$ cat src/rtl/ascii8_subslot_mapper.sv
// ASCII8 MegaROM bank mapper for one expander subslot: four 8 KB bank registers,
// one-shot write qualifier, combinational ROM decode. Optional macro: ASCII8_MIRROR_EN.
module ascii8_subslot_mapper #(
    parameter int BANK_BITS = 8
) (
    input  logic                   SLT_CLOCK,
    input  logic                   SLT_RESETn,
    input  logic                   EXT_SLTSLn,
    input  logic                   SLT_WEn,
    input  logic                   SLT_RDn,
    input  logic [15:0]            SLT_A,
    input  logic [7:0]             SLT_D,
    output logic [BANK_BITS+12:0]  ROM_A,
    output logic                   ROM_CEn,
    output logic                   ROM_OEn
);

    typedef enum logic {
        ST_IDLE = 1'b0,
        ST_HOLD = 1'b1
    } state_t;

    state_t               state_q;
    logic [BANK_BITS-1:0] bank_q [4];
    logic [BANK_BITS-1:0] wr_val;
    logic                 wr_hit;
    logic [1:0]           wr_idx;
    logic [1:0]           rd_idx;
    logic                 in_win;

    generate
        if (BANK_BITS <= 8) begin : g_narrow
            assign wr_val = SLT_D[BANK_BITS-1:0];
        end else begin : g_wide
            assign wr_val = {{(BANK_BITS-8){1'b0}}, SLT_D};
        end
    endgenerate

    // 6000h-7FFFh, each 2 KB quarter (and its mirrors) selects one bank register
    assign wr_hit = !EXT_SLTSLn && !SLT_WEn && (SLT_A[15:13] == 3'b011);
    assign wr_idx = SLT_A[12:11];

    // Pages 1/2 map to {0,A13}/{1,A13}; the mirrored pages 0/3 fall out of the same
    // expression, so bank selection never depends on whether mirroring is built in.
    assign rd_idx = {~SLT_A[14], SLT_A[13]};

`ifdef ASCII8_MIRROR_EN
    assign in_win = 1'b1;
`else
    assign in_win = SLT_A[15] ^ SLT_A[14];
`endif

    assign ROM_CEn = !(!EXT_SLTSLn && in_win);
    assign ROM_OEn = !(!ROM_CEn && !SLT_RDn && SLT_WEn);
    assign ROM_A   = {bank_q[rd_idx], SLT_A[12:0]};

    // HOLD blocks further loads until the strobe rises, so wait states commit once
    always_ff @(negedge SLT_CLOCK or negedge SLT_RESETn) begin
        if (!SLT_RESETn) begin
            state_q <= ST_IDLE;
            for (int i = 0; i < 4; i++) begin
                bank_q[i] <= '0;
            end
        end else begin
            case (state_q)
                ST_IDLE: begin
                    if (wr_hit) begin
                        bank_q[wr_idx] <= wr_val;
                        state_q        <= ST_HOLD;
                    end
                end
                ST_HOLD: begin
                    if (SLT_WEn) begin
                        state_q <= ST_IDLE;
                    end
                end
                default: state_q <= ST_IDLE;
            endcase
        end
    end

endmodule

$ cat config.mk
export PLATFORM = asap7
export DESIGN_NAME = ascii8_subslot_mapper
export DESIGN_NICKNAME = d
export VERILOG_FILES = /design/src/rtl/ascii8_subslot_mapper.sv
export SDC_FILE = /design/constraint.sdc
export NUM_CORES = 1
export LEC_CHECK = 0
export ABC_AREA = 0
export BUFFER_PORTS_ARGS = -buffer_cell BUFx2_ASAP7_75t_R
export CORE_MARGIN = 1
export CORE_UTILIZATION = 54
export CORNER = TC
export CTS_CLUSTER_DIAMETER = 50
export DETAILED_ROUTE_END_ITERATION = 8
export GPL_TIMING_DRIVEN = 0
export PLACE_DENSITY = 0.9
export RECOVER_POWER = 25
export SLEW_MARGIN = 20
export SYNTH_ARGS = -nofsm -noshare
export SYNTH_HDL_FRONTEND = slang
export SYNTH_SLANG_ARGS = --single-unit
$ cat constraint.sdc
# times in ps, capacitances in fF
create_clock -name SLT_CLOCK -period 279 [get_ports SLT_CLOCK]
set_input_delay 41.85 -clock SLT_CLOCK [delete_from_list [all_inputs] [get_ports SLT_CLOCK]]
set_output_delay 41.85 -clock SLT_CLOCK [all_outputs]
set_load 2 [all_outputs]
# --- Yosys cells after proc, flatten, opt, wreduce, memory -nomap -nowiden ---
# Cells that the tools add are included.
op_classes:
  div: 0
  addsub: 0
  multipliers: 0
  shift: 0
  eq_ne: 1
  bitwise_logic: 5
  magnitude_cmp: 3
  n_mux: 9
  reduce_logical: 12
op_table:
  columns: ["op", "count"]
  rows:
  - ["$bwmux 32", 1]
  - ["$mux 8", 3]
  - ["$bmux 8 s2", 1]
  - ["$demux 8 s2", 1]
  - ["$ge 3x3->1 const B", 2]
  - ["$logic_and 1x1->1", 6]
  - ["$not 2->3", 2]
  - ["$logic_not 1->1", 5]
  - ["$eq 3x2->1 const B", 1]
  - ["$lt 3x1->1 const B", 1]
  - ["$mux 1", 2]
  - ["$not 1->1", 2]
  - ["$pmux 1 s2", 1]
  - ["$reduce_and 2->1", 1]
  - ["$xor 1x1->1", 1]
totals:
  out_inout_bits: 23
  latchBits: 0
  ram_bits: 0
  regBits: 33
  elab_cells: 35
  n_memories: 0
  romBits: 0
  in_bits: 29

# --- Depth between registers and ports, before layout ---
# Gate-level depths: netlist of the first run.
logic_depth:
  ltp_word: 6
  mapped_depth: 7
  depth_no_buf: 4

==> results of run 1 <==
==> metal layers <==
| metal | GRT usage | share of wire | routed length, um | vias to the layer above |
|---|---|---|---|---|
| M1 | - | - | - | 901 |
| M2 | 0.1723 | 0.27 | 213 | 1302 |
| M3 | 0.2174 | 0.52 | 415 | 272 |
| M4 | 0.04215 | 0.14 | 111 | 76 |
| M5 | 0.05856 | 0.071 | 57 | 4 |
| M6 | 0 | 0 | 0 | 0 |
| M7 | 0 | 0 | 0 | - |
==> layout by cell type, fill, tap and decap left out, types with 3 or more instances in the layout <==
cell type and count:
OR4x1 3, DFFASRHQNx1 33, OA21x2 32, TIEHIx1 33
BUFx3 23, INVx1 52, NAND2x2 13, BUFx12f 7
BUFx2 51, OA211x2 8, BUFx6f 15, NAND2x1 14
NOR2x1 8, OR3x1 9, AO21x1 24
==> registers in the layout, indices dropped and copies added, names as in the netlist <==
| signal | count |
|---|---|
| bank_q | 32 |
| state_q | 1 |
==> through the flow <==
| stage | TNS, ps | cells | area [sq um] |
|---|---|---|---|
| global placement | -3187 | 325 | 33.80 |
| global route | -1792 | 393 | 41.00 |
| finish | -1836 | 393 | 41.00 |
| floorplan | -1919 | 234 | 29.44 |
| CTS | -1481 | 381 | 39.35 |
| detailed placement | -3240 | 325 | 33.80 |
==> power breakdown <==
group / switching [mW] / internal (mW) / leakage (nW)
clock: 0.0968 / 0.0697 / 1.88
sequential: 0.0130 / 0.148 / 5.99
combinational: 0.0604 / 0.0759 / 28.6
==> cell type report <==
class                   count  area (sq um)  share of cell area
plain buffers              25         2.683             0.06543
tie cells                  33         1.443             0.03521
repair buffers             66         6.707              0.1636
clock inverters            34         1.516             0.03698
clock buffers               7        0.7727             0.01885
multi-input cells         122         12.86              0.3137
well taps                  52         1.516             0.03698
inverters                  21        0.9914             0.02418
flip-flops and latches     33         12.51              0.3051
==> worst paths after layout <==
path / from / endpoint / slack (ps) / cells past startpoint
max reg2reg: state_q / bank_q[4] / 35 / 6
min: state_q / state_q / 67 / 1
min in group asynchronous: SLT_RESETn / bank_q[30] / 129 / 1
max in group asynchronous: SLT_RESETn / bank_q[0] / 110 / 1
min reg2reg: state_q / state_q / 67 / 1
max: bank_q[6] / ROM_A[19] / -134 / 4
==> repair_timing <==
action	CTS	global route
setup endpoints to repair	40	33
pin swaps	18	16
gates resized for setup	37	13
cloned	2	1
setup buffers	14	11
==> cells by family after synthesis <==
logic type	after synthesis
AOI/OAI and AO/OA	65
DFF	33
other	1
buffers and inverters	47
xor gates and xnor gates	1
and+or+nand+nor	55
==> critical path, stage by stage, from the launching register on <==
cell         delay, ps
DFFASRHQNx1         67
NAND2x1             11
OA211x2             38
AO21x1              23
BUFx3               20
==> metrics.cfg, run 1 <==
[outcome]
status = finished, violations left
violations = negative setup slack

[setup_path]
crit_arrival_ps = 371
end_kind = output pin
crit_path_max_fanout = 2
start_kind = flop
crit_type = reg -> out
cp_data_required_time_ps = 237

[drt]
routed_wl_um = 798
via_count = 2555
drt_iter0_drc = 73
ant_nets = 0
dr.pass1.iters = 4
routedWlPerCell_um = 2.031
post_drt_via_cell_ratio = 6.501
route.detailed.drc = 0

[synthesis]
yosys.area_share.simple = 0.1866
syn_area_per_cell_sq_um = 0.1373
synthAdderAreaFrac = 0
synth_top_area_share = 0.4511
synthFlopType = DFFASRHQNx1
synth.most_common_cell = DFFASRHQNx1
synth_cell_types = 22
synth-compound-area-share = 0.2313
synth_comb_area_leader = compound AO/OA/AOI/OAI gates
yosysWarnings = 1
synth-seq-cells = 33
yosys-top-cells-area = DFFASRHQNx1 (45%), OA21x2 (12%), NAND2x1 (8.5%)
netlist_area_sq_um = 27.73
synth_common_cells = DFFASRHQNx1 (33), OA21x2 (32), NAND2x1 (27), AO21x1 (24), INVx1 (21)
synth_xor_xnor_area_share = 0.005783
async_flop_share = 1.000
synth_top_cell_by_area = DFFASRHQNx1
syn_inst = 202
seq_area_frac_synth = 0.4511

[place]
hpwl_um = 431.3
post-place-ws_ps = -105.7
io_buffer_count = 39
gp_congestion = 0.5069

[floorplanning]
die-area_sq_um = 84.02
die_w_um = 9.166
core_area_sq_um = 50.04
rows = 26
io_pins = 52
start_util = 0.5542
dieHeight_um = 9.166

[clock_network]
cts_sinks = 33
clock_path_buffers = 2
cts.htree.levels = 2
insertion_delay_ps = 68
root_buffer = BUFx2
cts_tree = done
cts_hold_buf = 0
cts_inserted_buffers = 5
clk_pin_slew_worst_paths_ps = 16

[timing]
tightest_slew_ps = 138.0
relSlewSlack = 0.5689
finalClockSkew_ps = 6.070
hold-worst-slack_ps = 67.28
worst_slack_ps = -133.6
slew_viol_final = 0
rsz0062_at_grt = yes
setup_violations = 40
finalHoldViolations = 0

[power]
leakagePower_nw = 36.48
p_total_uw = 464.3
ir_drop_uv = 3299
pwr_density_cell_mw_per_mm2 = 11320

[global_routing]
grt_max_degree = 34
grt_pass1_wl_mm = 1.074
grt_overflow_total = 0
gr-usage-all-layers = 0.1006
grt_pass1_vias = 2378

[final_layout]
utilization = 0.8193
drive_gt1_frac = 0.4751
fill_cells = 153
nNetsFinal = 369
area_growth_pct = 47.85
antenna_cells = 0

[job]
maxCapViolCount = 0

[min_path]
hp-class = reg -> reg

Power figures use the tool's default switching activity.
==> inputs of run 2 (changes only) <==
CORE_UTILIZATION = 49   (was 54)
PLACE_DENSITY = 0.87   (was 0.9)
clock period = 334 ps   (was 279 ps; I/O delays follow)
==> run 2 against run 1 <==
The run still ends with negative setup slack unresolved. Via count shrank 7.0%. Count of clock-buffer cells in the layout is the same. First-iteration DRC count shrank 19%. Clock skew grew 0.15 ps. Largest power group unchanged.
==> metrics.cfg, run 2 (synthesis gave the netlist of run 1 again) <==
[final_layout]
antenna_cells = 0  ; unchanged
drive_gt1_frac = 0.4354  ; was 0.4751
area_growth_pct = 41.48  ; was 47.85%
top_regs = bank_q: 32 flops, state_q: 1 flops  ; unchanged
largest_register = bank_q  ; unchanged
largest_register_ffs = 32  ; unchanged
most-common-layout-cells = INVx1 (53), BUFx2 (53), DFFASRHQNx1 (33), TIEHIx1 (33), OA21x2 (32)  ; was INVx1 (52), BUFx2 (51), DFFASRHQNx1 (33), TIEHIx1 (33), OA21x2 (32)
nNetsFinal = 361  ; was 369

[clock_network]
cts_inserted_buffers = 5  ; unchanged
cts_sinks = 33  ; unchanged
cts.htree.levels = 2  ; unchanged
clk_pin_slew_worst_paths_ps = 14  ; was 16 ps
cts_tree = done  ; unchanged
clock_path_buffers = 2  ; unchanged
insertion_delay_ps = 69  ; was 68 ps
root_buffer = BUFx2  ; unchanged
cts_hold_buf = 0  ; unchanged

[setup_path]
crit_arrival_ps = 390  ; was 371 ps
critPathSlowestCell = DFFASRHQNx1  ; unchanged
cp_data_required_time_ps = 284  ; was 237 ps
cp_num_cells = 4  ; unchanged
critical-path-top-delay-family = flip-flops  ; unchanged
crit_path_max_fanout = 2  ; unchanged
crit_buf_inv = 1  ; unchanged
crit_type = reg -> out  ; unchanged
crit_chain = NAND2x1, OA211x2, AO21x1, BUFx3  ; unchanged
max_stage_delay_ps = 61  ; was 67 ps
end_kind = output pin  ; unchanged
start_kind = flop  ; unchanged
r2r.worst_path.cells = 5  ; was 6

[power]
power_frac_clock = 0.419  ; was 0.359
switchingPower_uw = 133.7  ; was 170.2 uW
leakagePower_nw = 33.11  ; was 36.48 nW
intPower_uw = 275.9  ; was 294.0 uW
p_sw_frac = 0.3263  ; was 0.3666
p_comb_frac = 0.255  ; was 0.294
pwr_density_cell_mw_per_mm2 = 10440  ; was 11,320 mW/mm^2
p_total_uw = 409.6  ; was 464.3 uW
seqPwrFrac = 0.325  ; was 0.348
ir_drop_uv = 3093  ; was 3299 uV

[place]
post-place-ws_ps = -84.95  ; was -105.7 ps
gp_congestion = 0.4966  ; was 0.5069
hpwl_um = 412.2  ; was 431.3 um
io_buffer_count = 39  ; unchanged

[job]
maxCapViolCount = 0  ; unchanged

[floorplanning]
dieHeight_um = 9.522  ; was 9.166 um
rows = 27  ; was 26
start_util = 0.5105  ; was 0.5542
die_w_um = 9.522  ; was 9.166 um
core_area_sq_um = 54.33  ; was 50.04 sq um
die-area_sq_um = 90.67  ; was 84.02 sq um
io_pins = 52  ; unchanged

[global_routing]
grt_overflow_total = 0  ; unchanged
grt_pass1_wl_mm = 1.043  ; was 1.074 mm
grt_max_degree = 34  ; unchanged
gr-usage-all-layers = 0.09502  ; was 0.1006
grt_pass1_vias = 2361  ; was 2,378

[drt]
drt_iter0_drc = 59  ; was 73
drt-m2-wl_um = 187  ; was 213 um
wl_m4_um = 99  ; was 111 um
routed_wl_um = 668  ; was 798 um
highest_layer = M5
route.m3.wl_um = 330  ; was 415 um
ant_nets = 0  ; unchanged
post_drt_via_cell_ratio = 6.142  ; was 6.501
route.detailed.drc = 0  ; unchanged
via_count = 2377  ; was 2,555
routedWlPerCell_um = 1.726  ; was 2.031 um
dr.pass1.iters = 2  ; was 4

[min_path]
hp-class = reg -> reg  ; unchanged
hold_path_depth = 1  ; unchanged

[outcome]
status = finished, violations left  ; unchanged
violations = negative setup slack  ; unchanged

[timing]
rsz0062_at_grt = yes  ; unchanged
setup_violations = 26  ; was 40
worst_slack_ps = -105.8  ; was -133.6 ps
slew_viol_final = 0  ; unchanged
relSlewSlack = 0.5429  ; was 0.5689
finalHoldViolations = 0  ; unchanged
finalClockSkew_ps = 6.216  ; was 6.070 ps
tightest_slew_ps = 146.3  ; was 138.0 ps

## run 2: changes by cell type in the layout (fill, tap and decap cells not counted), moves of 2 or more
cell | before | now
BUFx24 | 0 | 2
NAND2x2 | 13 | 6
BUFx6f | 15 | 9
BUFx10 | 2 | 0
BUFx2 | 51 | 53
BUFx12f | 7 | 4
BUFx3 | 23 | 21
NAND2x1 | 14 | 21
## run 2: power groups by stage
stage          Sequential [mW]  Combinational, mW  Clock [mW]
2_1_floorplan            0.135             0.0709      0.0231
3_3_place_gp             0.136             0.0902      0.0231
4_1_cts                  0.133              0.104       0.170
6_report                 0.133              0.105       0.172
3_5_place_dp             0.136             0.0914      0.0231
5_1_grt                  0.134              0.109       0.181
## run 2: final timing paths
path | startpoint | to | slack (ps)
max | bank_q[4] | ROM_A[17] | -106
min | state_q | state_q | 64
max reg2reg | state_q | bank_q[9] | 91
min reg2reg | state_q | state_q | 64
max in group asynchronous | SLT_RESETn | bank_q[1] | 127
min in group asynchronous | SLT_RESETn | state_q | 171
## run 2: through the flow
step	util	hold slack [ps]	area, sq um	setup TNS [ps]	cells
4_1_cts	0.7238	62.57	39.32	-833.1	386
3_5_place_dp	0.6224	63.14	33.81	-2519	327
5_1_grt	0.7222	64.83	39.23	-1020	387
6_report	0.7222	63.88	39.23	-972.3	387
3_3_place_gp	0.6224	60.79	33.81	-2483	327
2_1_floorplan	-	59.38	29.39	-1152	234
## run 2: repair_timing
item | CTS | global route
resized for setup | 26 | 1
pin swaps | 9 | 9
endpoints found under the setup margin | 25 | 13
setup buffers | 17 | 1
gates cloned | 2 | 0
## run 2: cell type report
| class | count | area (sq um) |
|---|---|---|
| plain buffers | 25 | 2.654 |
| clock buffers | 7 | 1.239 |
| clock inverters | 34 | 1.516 |
| fillers | 279 | 15.09 |
| inverters | 21 | 0.9331 |
| multi-input cells | 121 | 12.10 |
| flip-flops and latches | 33 | 12.51 |
| well taps | 54 | 1.575 |
| tie cells | 33 | 1.443 |
| repair buffers | 59 | 5.263 |
## run 2: metal layers
metal	vias to the layer above	global-route usage
M7	-	0
M6	0	0
M5	0	0.05902
M4	60	0.04915
M3	203	0.1863
M2	1233	0.1751
M1	881	-
==> inputs of run 3 (changes only) <==
RECOVER_POWER = 100   (was 25)
==> run 3 against run 2 <==
The flow still finishes with violations (negative setup slack). Count of clock-buffer cells in the layout unchanged. Sequential share of layout area is 0.095 points higher. Final area is 0.30% lower. Flip-flop and latch count did not move. Clock skew fell by 0.056 ps. Critical path depth did not move. Register-to-register slack is essentially flat. Clock power hardly changed. Worst hold slack worse by 0.13 ps. Utilization decreased by 0.21 points. Global-route usage unchanged. Critical path type unchanged. Critical endpoint unchanged. Largest cell class unchanged.
==> metrics.cfg, run 3 (synthesis gave the netlist of run 1 again) <==
[timing]
finalHoldViolations = 0  ; unchanged
relSlewSlack = 0.5419  ; was 0.5429
tightest_slew_ps = 146.6  ; was 146.3 ps
slew_viol_final = 0  ; unchanged
worst_slack_ps = -105.8  ; about the same
rsz0062_at_grt = yes  ; unchanged
setup_violations = 32  ; was 26
hold-worst-slack_ps = 63.75  ; was 63.88 ps
finalClockSkew_ps = 6.161  ; was 6.216 ps

[drt]
drt_iter0_drc = 62  ; was 59
dr.pass1.iters = 2  ; unchanged
routedWlPerCell_um = 1.726  ; unchanged
routed_wl_um = 668  ; unchanged
ant_nets = 0  ; unchanged
post_drt_via_cell_ratio = 6.160  ; was 6.142
route.detailed.drc = 0  ; unchanged
via_count = 2384  ; was 2,377

[outcome]
violations = negative setup slack  ; unchanged
status = finished, violations left  ; unchanged

[clock_network]
cts.htree.levels = 2  ; unchanged
cts_sinks = 33  ; unchanged
root_buffer = BUFx2  ; unchanged
insertion_delay_ps = 69  ; about the same
cts_tree = done  ; unchanged
cts_inserted_buffers = 5  ; unchanged
clock_path_buffers = 2  ; unchanged
clk_pin_slew_worst_paths_ps = 14  ; about the same

[min_path]
hp-class = reg -> reg  ; unchanged

[place]
gp_congestion = 0.4966  ; unchanged
hpwl_um = 412.2  ; unchanged
io_buffer_count = 39  ; unchanged
placed_cells = 327  ; unchanged

[setup_path]
crit_arrival_ps = 390  ; about the same
crit_type = reg -> out  ; unchanged
cp_data_required_time_ps = 284  ; about the same
start_kind = flop  ; unchanged
max_stage_delay_ps = 61  ; about the same
critPathSlowestCell = DFFASRHQNx1  ; unchanged
crit_chain = NAND2x1, OA211x2, AO21x1, BUFx3  ; unchanged
crit_path_max_fanout = 2  ; unchanged
end_kind = output pin  ; unchanged

[floorplanning]
die-area_sq_um = 90.67  ; unchanged
rows = 27  ; unchanged
die_w_um = 9.522  ; unchanged
start_util = 0.5105  ; unchanged
io_pins = 52  ; unchanged
core_area_sq_um = 54.33  ; unchanged
dieHeight_um = 9.522  ; unchanged

[final_layout]
nNetsFinal = 361  ; unchanged
antenna_cells = 0  ; unchanged
drive_gt1_frac = 0.4354  ; unchanged
utilization = 0.7201  ; was 0.7222
largest_register = bank_q  ; unchanged
area_growth_pct = 41.06  ; was 41.48%
top_regs = bank_q: 32 flops, state_q: 1 flops  ; unchanged
mostFrequentLayoutCell = BUFx2
fill_cells = 283  ; was 279
most-common-layout-cells = BUFx2 (55), INVx1 (53), DFFASRHQNx1 (33), TIEHIx1 (33), OA21x2 (32)  ; was INVx1 (53), BUFx2 (53), DFFASRHQNx1 (33), TIEHIx1 (33), OA21x2 (32)
final_cells = 387  ; unchanged
largest_register_ffs = 32  ; unchanged

[global_routing]
grt_pass1_wl_mm = 1.043  ; unchanged
gr-usage-all-layers = 0.09502  ; unchanged
grt_pass1_vias = 2361  ; unchanged
grt_overflow_total = 0  ; unchanged
grt_max_degree = 34  ; unchanged

[power]
ir_drop_uv = 3094  ; was 3093 uV
pwr_density_cell_mw_per_mm2 = 10460  ; was 10,440 mW/mm^2
leakagePower_nw = 32.80  ; was 33.11 nW
p_total_uw = 409.3  ; was 409.6 uW

[job]
maxCapViolCount = 0  ; unchanged

==> run 3: final cells by class <==
type | count | area, sq um | area share
tie | 33 | 1.443 | 0.03690
multi-input combinational | 121 | 12.10 | 0.3094
inverter | 21 | 0.9331 | 0.02385
timing repair buffer | 59 | 5.176 | 0.1323
clock buffer | 7 | 1.239 | 0.03168
sequential | 33 | 12.51 | 0.3198
buffer | 25 | 2.624 | 0.06709
tap | 54 | 1.575 | 0.04025
clock inverter | 34 | 1.516 | 0.03876
==> run 3: per-layer routing <==
metal,GRT usage,up-vias,routed length [um]
M3,0.1863,207,328
M2,0.1751,1234,186
M6,0,0,0
M5,0.05902,0,52
M7,0,-,0
M1,-,881,-
M4,0.04915,62,100
==> run 3: worst max-delay path, delay by kind of cell, from the launching register on <==
kind,cells,cell delay [ps]
AO/OA/AOI/OAI,2,61
AND/OR/NAND/NOR,1,10
flip-flops,1,61
buffers and inverters,1,20
==> run 3: power by group <==
group	switching, mW	internal, mW	total [mW]
Sequential	0.00921	0.124	0.133
Combinational	0.0451	0.0591	0.104
Clock	0.0794	0.0924	0.172
==> run 3: final timing paths <==
check | startpoint | end | slack (ps) | cells past startpoint
worst min-delay path | state_q | state_q | 64 | 1
worst max-delay path | bank_q[4] | ROM_A[17] | -106 | 4
worst min register to register | state_q | state_q | 64 | 1
worst max register to register | state_q | bank_q[9] | 92 | 5
min in group asynchronous | SLT_RESETn | state_q | 171 | 1
max in group asynchronous | SLT_RESETn | bank_q[1] | 127 | 1
==> run 3: stage by stage <==
stage | instance area [sq um] | setup slack, ps | setup TNS, ps
after floorplan | 29.39 | -49.97 | -1152
after global placement | 33.81 | -84.53 | -2483
after detailed placement | 33.81 | -84.95 | -2519
after CTS | 39.32 | -104.6 | -833.1
after global routing | 39.12 | -113.9 | -1101
final | 39.12 | -105.8 | -1049
==> run 3: timing repair <==
action | 4_1_cts | 5_1_grt
endpoints found under the setup margin | 25 | 13
cloned | 2 | 0
resized for setup | 26 | 1
hold buffers | 0 | 0
setup buffers | 17 | 1
pin swaps | 9 | 9
endpoints found under the hold margin | 0 | 0
